File: config.mk
export PLATFORM = asap7
export DESIGN_NAME = debounce_pulse
export DESIGN_NICKNAME = d
export VERILOG_FILES = /design/src/rtl/debounce_pulse.sv
export SDC_FILE = /design/constraint.sdc
export NUM_CORES = 1
export LEC_CHECK = 0
export ABC_AREA = 1
export BUFFER_PORTS_ARGS = -buffer_cell BUFx2_ASAP7_75t_R
export CORE_MARGIN = 0.5
export CORE_UTILIZATION = 29
export CORNER = TC
export CTS_CLUSTER_DIAMETER = 30
export DETAILED_ROUTE_END_ITERATION = 7
export GPL_TIMING_DRIVEN = 1
export PLACE_DENSITY_LB_ADDON = 0.25
export SETUP_SLACK_MARGIN = 40.0
export SYNTH_ARGS = -nofsm -noshare
export SYNTH_HDL_FRONTEND = slang
export SYNTH_SLANG_ARGS = --single-unit
File: constraint.sdc
# times in ps, capacitances in fF
create_clock -name clk -period 790 [get_ports clk]
set_input_delay 79 -clock clk [delete_from_list [all_inputs] [get_ports clk]]
set_output_delay 79 -clock clk [all_outputs]
set_load 0.5 [all_outputs]
File: src/rtl/debounce_pulse.sv
// debounce_pulse: two-flop synchronizer followed by a four-state debounce FSM.
// A new input level is accepted only after DEBOUNCE_CYCLES consecutive matching
// synchronized samples; each accepted transition produces a one-cycle strobe.
module debounce_pulse #(
    parameter int DEBOUNCE_CYCLES = 4,
    parameter int CNT_WIDTH       = 16
) (
    input  logic clk,
    input  logic rst,
    input  logic btn_in,
    output logic level,
    output logic rise_pulse,
    output logic fall_pulse
);

    typedef enum logic [1:0] {
        LOW      = 2'd0,
        CHK_HIGH = 2'd1,
        HIGH     = 2'd2,
        CHK_LOW  = 2'd3
    } state_t;

    // Last count value of a qualification window; reaching it with a matching
    // sample accepts the new level, so cnt stays within 0 .. DEBOUNCE_CYCLES-1.
    localparam logic [CNT_WIDTH-1:0] CNT_LAST = CNT_WIDTH'(DEBOUNCE_CYCLES - 1);
    localparam logic [CNT_WIDTH-1:0] CNT_ONE  = CNT_WIDTH'(1);

    logic                 sync1_reg;
    logic                 sync2_reg;
    state_t               state_reg;
    logic [CNT_WIDTH-1:0] cnt_reg;
    logic                 level_reg;
    logic                 rise_pulse_reg;
    logic                 fall_pulse_reg;

    // Bring the raw button into the clock domain; only sync2 is used downstream.
    always_ff @(posedge clk or negedge rst) begin
        if (!rst) begin
            sync1_reg <= 1'b0;
            sync2_reg <= 1'b0;
        end else begin
            sync1_reg <= btn_in;
            sync2_reg <= sync1_reg;
        end
    end

    // Debounce FSM with registered level and transition strobes.
    always_ff @(posedge clk or negedge rst) begin
        if (!rst) begin
            state_reg      <= LOW;
            cnt_reg        <= '0;
            level_reg      <= 1'b0;
            rise_pulse_reg <= 1'b0;
            fall_pulse_reg <= 1'b0;
        end else begin
            // Strobes are single-cycle unless re-armed by an accepted transition.
            rise_pulse_reg <= 1'b0;
            fall_pulse_reg <= 1'b0;
            case (state_reg)
                LOW: begin
                    if (sync2_reg) begin
                        state_reg <= CHK_HIGH;
                        cnt_reg   <= '0;
                    end
                end
                CHK_HIGH: begin
                    if (!sync2_reg) begin
                        // Bounce back: abandon this qualification silently.
                        state_reg <= LOW;
                        cnt_reg   <= '0;
                    end else if (cnt_reg == CNT_LAST) begin
                        state_reg      <= HIGH;
                        cnt_reg        <= '0;
                        level_reg      <= 1'b1;
                        rise_pulse_reg <= 1'b1;
                    end else begin
                        cnt_reg <= cnt_reg + CNT_ONE;
                    end
                end
                HIGH: begin
                    if (!sync2_reg) begin
                        state_reg <= CHK_LOW;
                        cnt_reg   <= '0;
                    end
                end
                CHK_LOW: begin
                    if (sync2_reg) begin
                        // Bounce back: the level never left HIGH.
                        state_reg <= HIGH;
                        cnt_reg   <= '0;
                    end else if (cnt_reg == CNT_LAST) begin
                        state_reg      <= LOW;
                        cnt_reg        <= '0;
                        level_reg      <= 1'b0;
                        fall_pulse_reg <= 1'b1;
                    end else begin
                        cnt_reg <= cnt_reg + CNT_ONE;
                    end
                end
                default: begin
                    state_reg <= LOW;
                    cnt_reg   <= '0;
                    level_reg <= 1'b0;
                end
            endcase
        end
    end

    assign level      = level_reg;
    assign rise_pulse = rise_pulse_reg;
    assign fall_pulse = fall_pulse_reg;

endmodule

File: asap7_excerpts/config.mk
# From asap7/config.mk (excerpt)
# The design's config.mk overrides what is set with ?=.
export DONT_USE_CELLS          = *x1p*_ASAP7* *xp*_ASAP7*
export DONT_USE_CELLS          += SDF* ICG*
export IO_PLACER_H             ?= M4
export IO_PLACER_V             ?= M5
export MIN_ROUTING_LAYER       ?= M2
export MIN_CLK_ROUTING_LAYER   ?= M4
export MAX_ROUTING_LAYER       ?= M7
File: asap7_excerpts/tech.lef
# From asap7/lef/asap7_tech_1x_201209.lef (excerpt)
LAYER M1
  TYPE ROUTING ;
  DIRECTION VERTICAL ;
  PITCH 0.036 ;
  WIDTH 0.018 ;
END M1
LAYER M2
  TYPE ROUTING ;
  DIRECTION HORIZONTAL ;
  WIDTH 0.018 ;
  PITCH 0.045 0.036 ;
END M2
LAYER M3
  TYPE ROUTING ;
  DIRECTION VERTICAL ;
  PITCH 0.036 ;
  WIDTH 0.018 ;
END M3
LAYER M4
  TYPE ROUTING ;
  DIRECTION HORIZONTAL ;
  PITCH 0.048 ;
  WIDTH 0.024 ;
END M4
LAYER M5
  TYPE ROUTING ;
  DIRECTION VERTICAL ;
  PITCH 0.048 ;
  WIDTH 0.024 ;
END M5
LAYER M6
  TYPE ROUTING ;
  DIRECTION HORIZONTAL ;
  PITCH 0.064 ;
  WIDTH 0.032 ;
END M6
LAYER M7
  TYPE ROUTING ;
  DIRECTION VERTICAL ;
  PITCH 0.064 ;
  WIDTH 0.032 ;
  TYPE ROUTING ;
  DIRECTION VERTICAL ;
END M7
# From asap7/lef/asap7sc7p5t_28_R_1x_220121a.lef (excerpt)
SITE asap7sc7p5t
  CLASS CORE ;
  SIZE 0.054 BY 0.270 ;
END asap7sc7p5t
File: asap7_excerpts/setRC.tcl
# From asap7/setRC.tcl (excerpt)
# kohm/um and fF/um, for estimates until the routed wires are extracted.
set_layer_rc -layer M2 -resistance 4.62311E-02 -capacitance 1.84542E-01
set_layer_rc -layer M3 -resistance 3.63251E-02 -capacitance 1.53955E-01
set_layer_rc -layer M4 -resistance 2.03083E-02 -capacitance 1.89434E-01
set_layer_rc -layer M5 -resistance 1.93005E-02 -capacitance 1.71593E-01
set_layer_rc -layer M6 -resistance 1.18619E-02 -capacitance 1.76146E-01
set_layer_rc -layer M7 -resistance 1.25311E-02 -capacitance 1.47030E-01
set_wire_rc -signal -resistance 3.23151E-02 -capacitance 1.73323E-01
set_wire_rc -clock -resistance 5.13971E-02 -capacitance 1.44549E-01
File: asap7_excerpts/cells.lib
/* An excerpt, not the whole library; the values are those that the flow read. Cells: for some kinds
   of gate, the type with the most total area after synthesis of the first run. It also covers part
   of the worst setup path after synthesis of the first run. Delay tables are given for some arcs of
   that path. Of an arc's conditions, only those that set its delay on the path are kept. Units and
   nominal conditions, the same in each file, are given once. Everything else is left out. */
/* asap7/lib/NLDM/asap7sc7p5t_INVBUF_RVT_TT_nldm_220122.lib.gz */
library (asap7sc7p5t_INVBUF_RVT_TT_nldm_211120) {
  delay_model : table_lookup;
  capacitive_load_unit (1,ff);
  leakage_power_unit : "1pW";
  time_unit : "1ps";
  voltage_unit : "1V";
  input_threshold_pct_fall : 50;
  input_threshold_pct_rise : 50;
  nom_temperature : 25;
  nom_voltage : 0.7;
  output_threshold_pct_fall : 50;
  output_threshold_pct_rise : 50;
  slew_lower_threshold_pct_fall : 10;
  slew_lower_threshold_pct_rise : 10;
  slew_upper_threshold_pct_fall : 90;
  slew_upper_threshold_pct_rise : 90;
  operating_conditions (PVT_0P7V_25C) {
    process : 1;
    temperature : 25;
    voltage : 0.7;
  }
  cell (INVx1_ASAP7_75t_R) {
    area : 0.04374;
    leakage_power () {
      value : 51.1588;
    }
    pin (Y) {
      direction : output;
      function : "!A";
      max_capacitance : 46.08;
    }
    pin (A) {
      direction : input;
      capacitance : 0.619928;
    }
  }
}
/* asap7/lib/NLDM/asap7sc7p5t_SEQ_RVT_TT_nldm_220123.lib */
library (asap7sc7p5t_SEQ_RVT_TT_nldm_220123) {
  cell (DFFASRHQNx1_ASAP7_75t_R) {
    area : 0.37908;
    leakage_power () {
      value : 288.555;
    }
    pin (QN) {
      direction : output;
      function : "IQN";
      max_capacitance : 46.08;
    }
    pin (CLK) {
      direction : input;
      capacitance : 0.462899;
    }
    pin (D) {
      direction : input;
      capacitance : 0.561679;
    }
    pin (RESETN) {
      direction : input;
      capacitance : 0.73979;
    }
    pin (SETN) {
      direction : input;
      capacitance : 1.07945;
    }
    ff (IQN,IQNN) {
      clear : "!SETN";
      clocked_on : "CLK";
      next_state : "!D";
      preset : "!RESETN";
    }
  }
}
/* asap7/lib/NLDM/asap7sc7p5t_SIMPLE_RVT_TT_nldm_211120.lib.gz */
library (asap7sc7p5t_SIMPLE_RVT_TT_nldm_211120) {
  lu_table_template (delay_template_7x7_x1) {
    variable_1 : input_net_transition;
    variable_2 : total_output_net_capacitance;
  }
  cell (NAND2x1_ASAP7_75t_R) {
    area : 0.08748;
    leakage_power () {
      value : 91.2355;
    }
    pin (Y) {
      direction : output;
      function : "(!A) + (!B)";
      max_capacitance : 46.08;
      timing () {
        related_pin : "A";
        timing_sense : negative_unate;
        timing_type : combinational;
        cell_rise (delay_template_7x7_x1) {
          index_1 ("5, 10, 20, 40, 80, 160, 320");
          index_2 ("0.72, 1.44, 2.88, 5.76, 11.52, 23.04, 46.08");
          values ( \
            "10.3771, 13.3413, 19.1228, 30.5845, 53.379, 98.8811, 189.833", \
            "12.0925, 15.154, 20.9162, 32.3863, 55.2153, 100.62, 191.583", \
            "15.7507, 18.7545, 24.5881, 36.0576, 58.8838, 104.254, 195.214", \
            "21.3315, 25.3203, 32.1452, 43.7216, 66.2966, 111.945, 202.613", \
            "29.1912, 34.8475, 43.9521, 58.3469, 81.6269, 126.7, 217.199", \
            "40.4332, 48.1528, 60.5689, 80.4883, 110.823, 157.212, 247.532", \
            "57.4361, 67.6185, 84.5849, 111.54, 153.242, 214.379, 309.309" \
          );
        }
      }
    }
    pin (A) {
      direction : input;
      capacitance : 0.990183;
    }
    pin (B) {
      direction : input;
      capacitance : 0.990331;
    }
  }
  cell (NOR2x1_ASAP7_75t_R) {
    area : 0.08748;
    leakage_power () {
      value : 82.0628;
    }
    pin (Y) {
      direction : output;
      function : "(!A * !B)";
      max_capacitance : 46.08;
    }
    pin (A) {
      direction : input;
      capacitance : 1.00136;
    }
    pin (B) {
      direction : input;
      capacitance : 1.01718;
    }
  }
  cell (XNOR2x2_ASAP7_75t_R) {
    area : 0.16038;
    pin (Y) {
      direction : output;
      function : "(A * B) + (!A * !B)";
      max_capacitance : 92.16;
      timing () {
        related_pin : "B";
        timing_sense : negative_unate;
        timing_type : combinational;
        when : "!A";
        cell_fall (delay_template_7x7_x1) {
          index_1 ("5, 10, 20, 40, 80, 160, 320");
          index_2 ("1.44, 2.88, 5.76, 11.52, 23.04, 46.08, 92.16");
          values ( \
            "34.1295, 37.7838, 43.7251, 54.0229, 73.1925, 110.789, 185.707", \
            "35.6131, 39.2336, 45.1802, 55.4651, 74.6497, 112.252, 187.178", \
            "38.2382, 41.883, 47.8217, 58.1077, 77.2829, 114.908, 189.825", \
            "42.1618, 45.8018, 51.7357, 62.0223, 81.1895, 118.785, 193.701", \
            "47.7911, 51.4048, 57.3205, 67.564, 86.7248, 124.338, 199.27", \
            "55.7011, 59.3283, 65.2642, 75.5284, 94.6766, 132.29, 207.137", \
            "66.5066, 70.1011, 76.0546, 86.3914, 105.582, 143.169, 218.006" \
          );
        }
      }
    }
    pin (A) {
      direction : input;
      capacitance : 0.972655;
    }
    pin (B) {
      direction : input;
      capacitance : 0.940348;
    }
  }
}
# Cells and area after synthesis of the first run, for the excerpt's cell types
# synth_cell_usage
cell,n,area_um2
DFFASRHQNx1,23,8.719
NOR2x1,22,1.925
NAND2x1,14,1.225
INVx1,17,0.744
XNOR2x2,3,0.481
types not in the excerpt (21),61,7.567
all cells,140,20.660

# Worst setup path after synthesis of the first run, arc by arc
# OpenSTA, ideal clock, no wires.
# synth_launch
kind,reg2reg
launch_clk_at_ps,0.0
# synth_path_arcs
cell,pins,edges,in_slew_ps,output_load_fF,arc_delay_ps,t_out_ps
DFFASRHQNx1,CLK->QN,rise->rise,0.0,3.98,68.7,68.7
NOR2x2,A->Y,rise->fall,48.5,7.16,32.6,101.3
NAND2x1,A->Y,fall->rise,36.9,4.01,35.5,136.8
NOR2x2,B->Y,rise->fall,45.8,6.81,29.6,166.4
NAND3x2,A->Y,fall->rise,33.3,6.76,31.3,197.7
XNOR2x2,B->Y,rise->fall,43.5,1.01,41.6,239.2
NOR2x1,B->Y,fall->rise,11.0,0.56,9.3,248.5
# synth_capture
t_arrival_ps,248.5
t_required_ps,766.6
setup_slack_ps,518.0

==> run summary, run 1 <==
• 40 ps — clock-pin transition on the worst setup and hold timing paths
• 0 — DRC violations left
• 3 — clock buffers created by TritonCTS
• 0.225 — share of post-route cells with drive strength above 1
• 310 microns — DRT Wirelength
• 1 — H-tree depth
• 89.1 sq um — area enclosed by the die boundary
• 2 — clock tree buffer depth
• 5.10 — routed via count divided by cell count
• 70.1 sq um — core region area
• XNOR2x1 > NAND2x1 > INVx2 > OA21x2 > AOI211x1 — cells traversed along the worst timing path
• 85 ps — crit-path max cell delay
• false — RSZ-0062 raised after global routing
• 227 — number of instances in the placed design
• DFFASRHQNx1 — Slowest cell on crit path
• 49 ps — worst skew pair latency
• register — element type at the critical path end
• 24 — largest net degree at the start of global routing
• built — TritonCTS clock tree
• 12 — Max Fanout on Critical Path
• 20.7 sq um — cell area after synthesis
• 344 ps — arrival time worst endpoint
• 0 — overflow left after global routing
• 0 — count of instances resized after the clock tree is built
• 23 — number of synthesized register bits
• 26 — detailed router's first-iteration violation count
• DFFASRHQNx1 — dominant synthesized flop cell
• 0.295 — starting density of the core
• 1.34 microns — Routed wire per std cell
• 15.4 nW — Static Leakage
• 140 — cells after synthesis
• 23 — clock sink total
• 314 ps — Final Critical Period
• BUFx2 — master cell of the clock root buffer
• 0.422 — post-synthesis sequential area ratio
• 0.487 — weighted congestion at the end of routability-driven global placement
• 3660 nW/um^2 — pwr dens
• 0 — Pins Over Slew Limit
• primary input to register — type of the most critical hold path
• 162 microns — wire length on M3
• 1179 — total number of vias
• 231 — filler-free cell count of the finished design
• 0 — setup repair bufs after CTS
• 1187 — number of global-route vias before repair
• 23 x DFFASRHQNx1, 23 x TIEHIx1, 22 x NOR2x1 — most frequent cells in the layout
• 5 — Buffers on Ports
• register — crit path launch type
• 0.398 — fraction of the cycle the final worst path needs
• finished, final reports clean — run status
• 0 — count of max-cap constraint violations
• 15.5% — Area Growth Syn to Fin
• 173 — Total Nets Final
• 0.553 — remaining max-slew budget at the tightest pin
• 126 microns — wire length the detailed router placed on M2
• 1 — number of synthesis warnings
• 1.00 — proportion of register bits with asynchronous set or reset after synthesis
• 31 — Placement Rows
• 9.44 microns — die span in y
• 0 — final hold viol count
• 0 ps — final sum of negative setup slack
• 0 — final setup fails
• 476 ps — final setup margin
• register to register — Setup CP Type
• 352 — fillcell total
• 0 — diodes inserted
• 0 — Detail Route Antenna Nets
• 0.148 sq um — average instance area after synthesis
• 533 microns — global-route wire length before repair
• 6 — IO Pins
• 242 microns — HPWL after detailed placement
• 3.18 GHz — Max Freq
• 2 — Pre-antenna DRT Iters
• 143 ps — actual transition at the worst max-transition pin
• 820 ps — critical path data required time
• 0.0475 — overall fraction of global-route tracks in use
• 0.000879 V — IR drop worst, VDD
• 19 microns — wire length on M4
• 482 ps — pre-CTS WS
• 16 — Largest register FFs
• 9.44 microns — floorplan die width
• 26 — Distinct cells, synth
• 0 — cts-stage hold buffer count
• 4.50 ps — final worst clock skew
==> Yosys cell counts (2+ instances only) <==
master	n	area, sq um
NAND2x2	3	0.437
AND3x1	4	0.350
OAI21x1	5	0.583
NOR2x2	4	0.583
OAI22x1	5	0.729
NOR2x1	22	1.92
XNOR2x2	3	0.481
AND2x2	8	0.700
NAND3x1	4	0.642
AO21x1	2	0.175
AOI21x1	5	0.583
NOR3x1	2	0.321
AND4x1	2	0.204
DFFASRHQNx1	23	8.72
OA21x2	5	0.510
INVx1	17	0.744
NAND2x1	14	1.22
XOR2x2	4	0.642
==> report_power, final <==
part           internal [mW]  switching [mW]  leakage, nW
Clock                0.00519          0.0106        0.273
Sequential            0.0279         0.00478         3.41
Combinational         0.0117          0.0271         11.7
Total                 0.0448          0.0424         15.4
==> area by class of cell <==
class | instances | area (sq um) | area share
timing repair buffer | 5 | 0.365 | 0.0153
tap | 62 | 1.81 | 0.0758
clock buffer | 4 | 0.292 | 0.0122
multi-input combinational | 96 | 10.9 | 0.455
sequential | 23 | 8.72 | 0.366
inverter | 18 | 0.802 | 0.0336
tie | 23 | 1.01 | 0.0422
==> per-layer routing <==
| layer | track usage | part of all wire | vias to the layer above |
|---|---|---|---|
| M7 | 0 | 0 | - |
| M3 | 0.101 | 0.52 | 38 |
| M6 | 0 | 0 | 0 |
| M2 | 0.107 | 0.41 | 662 |
| M5 | 0.00579 | 0.0032 | 0 |
| M1 | - | - | 476 |
| M4 | 0.0158 | 0.061 | 3 |
==> through the flow <==
step / area, sq um / utilization / hold WS (ps) / total power, mW
floorplan: 21.6 / - / 46.6 / 0.0682
global placement: 23.6 / 0.336 / 48.5 / 0.0725
detailed placement: 23.6 / 0.336 / 47.6 / 0.0730
CTS: 23.9 / 0.340 / 21.3 / 0.0884
global route: 23.9 / 0.340 / 18.7 / 0.0919
finish: 23.9 / 0.340 / 22.2 / 0.0873
==> cells by family after synthesis <==
family | after synthesis | share of synthesized area
xor gates and xnor gates | 8 | 0.0628
and+or+nand+nor | 64 | 0.323
AOI/OAI and AO/OA | 24 | 0.140
other | 1 | 0.00212
DFF | 23 | 0.422
buffers and inverters | 20 | 0.0501
==> worst max-delay path, delay by kind of cell, from the launching register on <==
family | cells | cell delay [ps]
DFF | 1 | 85
and+or+nand+nor | 1 | 66
buffers and inverters | 1 | 56
AOI/OAI and AO/OA | 2 | 50
xor gates and xnor gates | 1 | 32
==> path summary, 6_finish.rpt <==
kind	from	slack, ps	endpoint	cells after the start
worst max-delay path	state_reg[1]$_DFFE_PN0P_	476	cnt_reg[1]$_DFFE_PN0P_	5
worst min-delay path	btn_in	22	sync1_reg$_DFF_PN0_	1
worst max register to register	state_reg[1]$_DFFE_PN0P_	476	cnt_reg[1]$_DFFE_PN0P_	5
worst min register to register	sync1_reg$_DFF_PN0_	46	sync2_reg$_DFF_PN0_	1
max in group asynchronous	rst	726	cnt_reg[1]$_DFFE_PN0P_	1
min in group asynchronous	rst	38	level$_DFFE_PN0P_	1
(Power assumes the default switching activity.)
==> run 2, diff against run 1 <==
--- a/config.mk
+++ b/config.mk
@@ -5,7 +5,7 @@
 export SDC_FILE = /design/constraint.sdc
 export NUM_CORES = 1
 export LEC_CHECK = 0
-export ABC_AREA = 1
+export ABC_AREA = 0
 export BUFFER_PORTS_ARGS = -buffer_cell BUFx2_ASAP7_75t_R
 export CORE_MARGIN = 0.5
 export CORE_UTILIZATION = 29
==> constraint.sdc (replaced) <==
# times in ps, capacitances in fF
create_clock -name clk -period 270 [get_ports clk]
set_input_delay 27 -clock clk [delete_from_list [all_inputs] [get_ports clk]]
set_output_delay 27 -clock clk [all_outputs]
set_load 0.5 [all_outputs]
==> run summary, run 2 <==
• 254 — filler-free cell count of the finished design
• 1.00 — fraction of the cycle the final worst path needs
• -0.834 ps — final setup margin
• OR5x1 > OR4x2 > NOR2x1 > AND4x1 > AO21x1 — cells traversed along the worst timing path
• 0.492 — weighted congestion at the end of routability-driven global placement
• 0.192 — clock power share
• 61.3 sq um — core region area
• 0.137 sq um — average instance area after synthesis
• DFFASRHQNx1 48%, AO21x1 11%, INVx1 5.3%, AND3x1 4.8%, AND4x1 4.0% — top cells by area in the synthesized netlist
• 24 — largest net degree at the start of global routing
• 0 — diodes inserted
• 304 ps — critical path data required time
• 254 microns — HPWL after detailed placement
• 0 — Pins Over Slew Limit
• 0.403 — switching share of power
• 0.408 — final cell utilization of the core
• 0.00354 V — IR drop worst, VDD
• 0 — DRC violations left
• 0 — count of max-cap constraint violations
• 21 — detailed router's first-iteration violation count
• DFFASRHQNx1 — dominant synthesized flop cell
• BUFx2 — master cell of the clock root buffer
• 0.482 — post-synthesis sequential area ratio
• 200 — Total Nets Final
• 589 microns — global-route wire length before repair
• complete, but fails checks — run status
• 1 — number of synthesis warnings
• 16 — Largest register FFs
• 23 — number of synthesized register bits
• 105 ps — actual transition at the worst max-transition pin
• 320 — fillcell total
• 0.309 mW — total power
• register — crit path launch type
• 8.72 sq um — register cell area after layout
• 1.59 ps — worst slack on hold paths
• 304 ps — arrival time worst endpoint
• 12400 nW/um^2 — pwr dens
• 69 ps — crit-path max cell delay
• 1 — final setup fails
• 3.69 GHz — Max Freq
• 0.0603 — overall fraction of global-route tracks in use
• 5 — Buffers on Ports
• 0.185 mW — Cell Int Power
• 0 — final hold viol count
• 21.5 nW — Static Leakage
• 3.83 ps — pre-CTS WS
• 23 x DFFASRHQNx1, 22 x AO21x1, 22 x INVx1 — commonest cells in the synthesized netlist
• DFFASRHQNx1 — count leader, synth
• 5.54 — routed via count divided by cell count
• 29 — Placement Rows
• 0.482 — area fraction of the dominant cell type after synthesis
• negative setup slack — failing checks
• -0.8 ps — worst setup slack for register-to-register paths
• 0.124 mW — net switching power figure
• 38.4% — Area Growth Syn to Fin
• 1 — H-tree depth
• 271 ps — Final Critical Period
• 8.27 sq um — combined area of the multi-input logic cells
• 31 x BUFx3, 23 x DFFASRHQNx1, 23 x TIEHIx1 — most frequent cells in the layout
• -0.834 ps — final sum of negative setup slack
• 79.1 sq um — area enclosed by the die boundary
• 5.19 ps — final worst clock skew
• 5 — Max Fanout on Critical Path
• 50 ps — worst skew pair latency
• 18.1 sq um — cell area after synthesis
• simple AND/OR/NAND/NOR gates — kind of cell adding the most delay to the critical path
• 1407 — total number of vias
• 23 — clock sink total
• built — TritonCTS clock tree
• true — RSZ-0062 raised after global routing
• 132 — cells after synthesis
• 42 ps — clock-pin transition on the worst setup and hold timing paths
• 0.672 — remaining max-slew budget at the tightest pin
• 8.90 microns — die span in y
• 0 — Detail Route Antenna Nets
• 1.00 — proportion of register bits with asynchronous set or reset after synthesis
• register — element type at the critical path end
• 235 — number of instances in the placed design
• 26 — Distinct cells, synth
• register to register — Setup CP Type
• 0 — overflow left after global routing
• primary input to async pin — type of the most critical hold path
• 0.535 — Gate power share
• 0 — WP buf/inv
• 0.295 — starting density of the core
• 0.273 — sequential power share
• 8.90 microns — floorplan die width
• 6 — IO Pins
• 22.9 sq um — cell area after placement
• 1.43 microns — Routed wire per std cell
• DFFASRHQNx1 — Slowest cell on crit path
• 25.0 sq um — post-route standard cell area excluding fillers
• 2 — clock tree buffer depth
• 1310 — number of global-route vias before repair
• 3 — clock buffers created by TritonCTS
• 362 microns — DRT Wirelength
• 2 — Pre-antenna DRT Iters
• 0.342 — share of post-route cells with drive strength above 1
• DFFASRHQNx1 — library cell with the largest summed area after synthesis
• BUFx3 — most frequent standard cell in the layout excluding fill and tap cells
==> run 2: cell count changes in the layout (fill, tap and decap cells not counted), moves of 5 or more <==
cell     previous run  this run
BUFx3               0        31
AO21x1              2        21
NOR2x1             22         5
NAND2x1            14         1
AND2x2              8         1
AND3x1              4         9
INVx1              17        22
OAI22x1             5         0
OR3x1               0         5
==> run 2: kinds of logic (layout without fill, tap and decap cells) <==
family,Yosys count,in the layout,share of synthesized area
AOI/OAI and AO/OA,39,39,0.215
xor gates and xnor gates,1,1,0.00887
buffers and inverters,28,70,0.0823
DFF,23,23,0.482
other,1,23,0.00242
and+or+nand+nor,40,40,0.209
==> run 2: area by class of cell <==
| type | instances | area share |
|---|---|---|
| flip-flops and latches | 23 | 0.348 |
| multi-input cells | 80 | 0.330 |
| repair buffers | 44 | 0.158 |
| inverters | 22 | 0.0385 |
| well taps | 58 | 0.0676 |
| clock buffers | 4 | 0.0169 |
| tie cells | 23 | 0.0402 |
==> run 2: metal layers <==
metal / wire [microns] / GRT usage / up-vias
M6: 0 / 0 / 0
M2: 145 / 0.139 / 804
M4: 15 / 0.00848 / 7
M5: 8 / 0.0193 / 0
M3: 192 / 0.126 / 37
M7: 0 / 0 / -
M1: - / - / 559
==> run 2: power groups by stage <==
stage,clock [mW],combinational (mW),sequential (mW)
floorplan,0,0.109,0.0910
global placement,0,0.135,0.0880
detailed placement,0,0.135,0.0884
CTS,0.0598,0.158,0.0846
global route,0.0626,0.173,0.0853
finish,0.0592,0.165,0.0845
==> run 2: what timing repair did <==
action | 4_1_cts | 5_1_grt
setup buffers | 6 | 4
pin swaps | 13 | 14
setup endpoints to repair | 21 | 19
gates cloned | 1 | 0
resized for setup | 5 | 4
hold endpoints to repair | 24 | 1
hold buffers | 3 | 1
==> run 2: worst paths after layout <==
check | endpoint | from | depth (start not counted)
max | cnt_reg[15]$_DFFE_PN0P_ | cnt_reg[0]$_DFFE_PN0P_ | 5
min | cnt_reg[8]$_DFFE_PN0P_ | rst | 2
max reg2reg | cnt_reg[15]$_DFFE_PN0P_ | cnt_reg[0]$_DFFE_PN0P_ | 5
min reg2reg | sync2_reg$_DFF_PN0_ | sync1_reg$_DFF_PN0_ | 1
max in group asynchronous | cnt_reg[4]$_DFFE_PN0P_ | rst | 2
min in group clk | sync1_reg$_DFF_PN0_ | btn_in | 4
==> run 3, diff against run 2 <==
--- a/config.mk
+++ b/config.mk
@@ -6,12 +6,13 @@
 export NUM_CORES = 1
 export LEC_CHECK = 0
 export ABC_AREA = 0
-export BUFFER_PORTS_ARGS = -buffer_cell BUFx2_ASAP7_75t_R
+export ABC_CLOCK_PERIOD_IN_PS = 270
 export CORE_MARGIN = 0.5
-export CORE_UTILIZATION = 29
+export CORE_UTILIZATION = 55
 export CORNER = TC
 export CTS_CLUSTER_DIAMETER = 30
 export DETAILED_ROUTE_END_ITERATION = 7
+export DONT_BUFFER_PORTS = 1
 export GPL_TIMING_DRIVEN = 1
 export PLACE_DENSITY_LB_ADDON = 0.25
 export SETUP_SLACK_MARGIN = 40.0
==> run summary, run 3 (synthesis results as in run 2) <==
• 0.184 — clock power share
• DFFASRHQNx1 — Slowest cell on crit path
• 0 — DRC violations left
• 0.0204 — routing usage on M4
• 0 — final setup fails
• 6.73 microns — die span in y
• btn_in — HP Start
• 3 — clock buffers created by TritonCTS
• 0 ps — final sum of negative setup slack
• true — RSZ-0062 raised after global routing
• 0.319 mW — total power
• 9 ps — worst setup slack for register-to-register paths
• 4.61 ps — worst slack on hold paths
• 9.32 ps — final setup margin
• 50 ps — worst skew pair latency
• register to register — Setup CP Type
• 6.73 microns — floorplan die width
• 24 — largest net degree at the start of global routing
• built — TritonCTS clock tree
• flip-flops — kind of cell adding the most delay to the critical path
• 0.693 — remaining max-slew budget at the tightest pin
• 0.965 — fraction of the cycle the final worst path needs
• 570 microns — global-route wire length before repair
• 98.2 ps — actual transition at the worst max-transition pin
• 0.223 — grt M3 use
• 1 — H-tree depth
• 306 ps — critical path data required time
• 71 ps — crit-path max cell delay
• BUFx3 — most frequent standard cell in the layout excluding fill and tap cells
• 0.562 — starting density of the core
• 227 microns — HPWL after detailed placement
• 296 ps — arrival time worst endpoint
• primary input to register — type of the most critical hold path
• 0 — Detail Route Antenna Nets
• 1285 — number of global-route vias before repair
• 1414 — total number of vias
• 16 — Largest register FFs
• 0 — count of max-cap constraint violations
• 23 — clock sink total
• 0.395 — switching share of power
• register — element type at the critical path end
• 13200 nW/um^2 — pwr dens
• 2 — clock tree buffer depth
• M2 — grt peak-use layer
• 0 — Pins Over Slew Limit
• 3.84 GHz — Max Freq
• 34.0% — Area Growth Syn to Fin
• 3 — Worst Hold Path Cells
• XNOR2x2 > OR2x2 > AOI21x1 > BUFx3 > AND4x1 > AO21x1 — cells traversed along the worst timing path
• finished, final reports clean — run status
• 40 ps — clock-pin transition on the worst setup and hold timing paths
• cnt_reg[3]$_DFFE_PN0P_ — Worst R2R End
• 32 x BUFx3, 23 x DFFASRHQNx1, 23 x TIEHIx1 — most frequent cells in the layout
• 0.241 — M2 Usage GRT
• 0 — final hold viol count
• 0.267 — sequential power share
• 1.47 microns — Routed wire per std cell
• 4 — Pre-antenna DRT Iters
• 20.4 nW — Static Leakage
• 0 — overflow left after global routing
• 0.00811 V — IR drop worst, VDD
• sync1_reg$_DFF_PN0_ — worst hold path endpoint
• 32.1 sq um — core region area
• 21.6 sq um — cell area after placement
• 197 — Total Nets Final
• BUFx2 — master cell of the clock root buffer
• 0 — diodes inserted
• 6 — IO Pins
• 12.2 ps — pre-CTS WS
• 0.507 — weighted congestion at the end of routability-driven global placement
• 45.3 sq um — area enclosed by the die boundary
• 0 — Buffers on Ports
• 0.549 — Gate power share
• 0.104 — overall fraction of global-route tracks in use
• 5.09 ps — final worst clock skew
• register — crit path launch type
• sync2_reg$_DFF_PN0_ — Reg-to-Reg Start
• 235 — filler-free cell count of the finished design
• 35 — detailed router's first-iteration violation count
• 0.193 mW — Cell Int Power
• 0.126 mW — net switching power figure
• 24.2 sq um — post-route standard cell area excluding fillers
• 6 — number of cells on the worst reg-to-reg path
• 1 — WP buf/inv
• 21 — Placement Rows
• 209 — number of instances in the placed design
• 0.332 — share of post-route cells with drive strength above 1
• 261 ps — Final Critical Period
• 10 — Max Fanout on Critical Path
• 6.02 — routed via count divided by cell count
• 0.753 — final cell utilization of the core
• 346 microns — DRT Wirelength
[run 3: metal layers]
metal  wire (microns)  vias up
M1                  -      553
M2                116      785
M3                200       68
M4                 23        8
M5                  5        0
M6                  0        0
M7                  0        -
[run 3: worst max path at each step]
stage | startpoint | endpoint | cells past startpoint
floorplan | cnt_reg[1]$_DFFE_PN0P_ | cnt_reg[13]$_DFFE_PN0P_ | 6
global placement | state_reg[1]$_DFFE_PN0P_ | cnt_reg[12]$_DFFE_PN0P_ | 5
detailed placement | state_reg[1]$_DFFE_PN0P_ | cnt_reg[12]$_DFFE_PN0P_ | 5
CTS | sync2_reg$_DFF_PN0_ | cnt_reg[3]$_DFFE_PN0P_ | 6
global route | cnt_reg[6]$_DFFE_PN0P_ | cnt_reg[13]$_DFFE_PN0P_ | 7
finish | sync2_reg$_DFF_PN0_ | cnt_reg[3]$_DFFE_PN0P_ | 6
[run 3: layout make-up]
cell class / count / area, sq um
flip-flops and latches: 23 / 8.72
multi-input cells: 80 / 8.27
fillers: 162 / 7.93
repair buffers: 41 / 3.60
well taps: 42 / 1.22
tie cells: 23 / 1.01
inverters: 22 / 0.977
clock buffers: 4 / 0.423
[run 3: power groups by stage]
stage | Combinational [mW] | Sequential, mW | Clock (mW)
after floorplan | 0.109 | 0.0910 | 0
after global placement | 0.131 | 0.0869 | 0
after detailed placement | 0.133 | 0.0873 | 0
after CTS | 0.157 | 0.0851 | 0.0595
after global routing | 0.181 | 0.0856 | 0.0618
final | 0.175 | 0.0851 | 0.0587
[run 3: what timing repair did]
action / CTS / global route
endpoints found under the hold margin: 24 / 0
pin swaps: 12 / 7
setup buffers: 9 / 5
setup endpoints to repair: 19 / 21
cloned: 1 / 0
gates resized for setup: 8 / 2
hold buffers: 7 / 0
[run 3: worst register-to-register path: cells and delay by family (launching register included)]
kind	cells	stage delay (ps)
AOI/OAI and AO/OA	2	38
xor gates and xnor gates	1	45
and+or+nand+nor	2	62
DFF	1	71
buffers and inverters	1	31
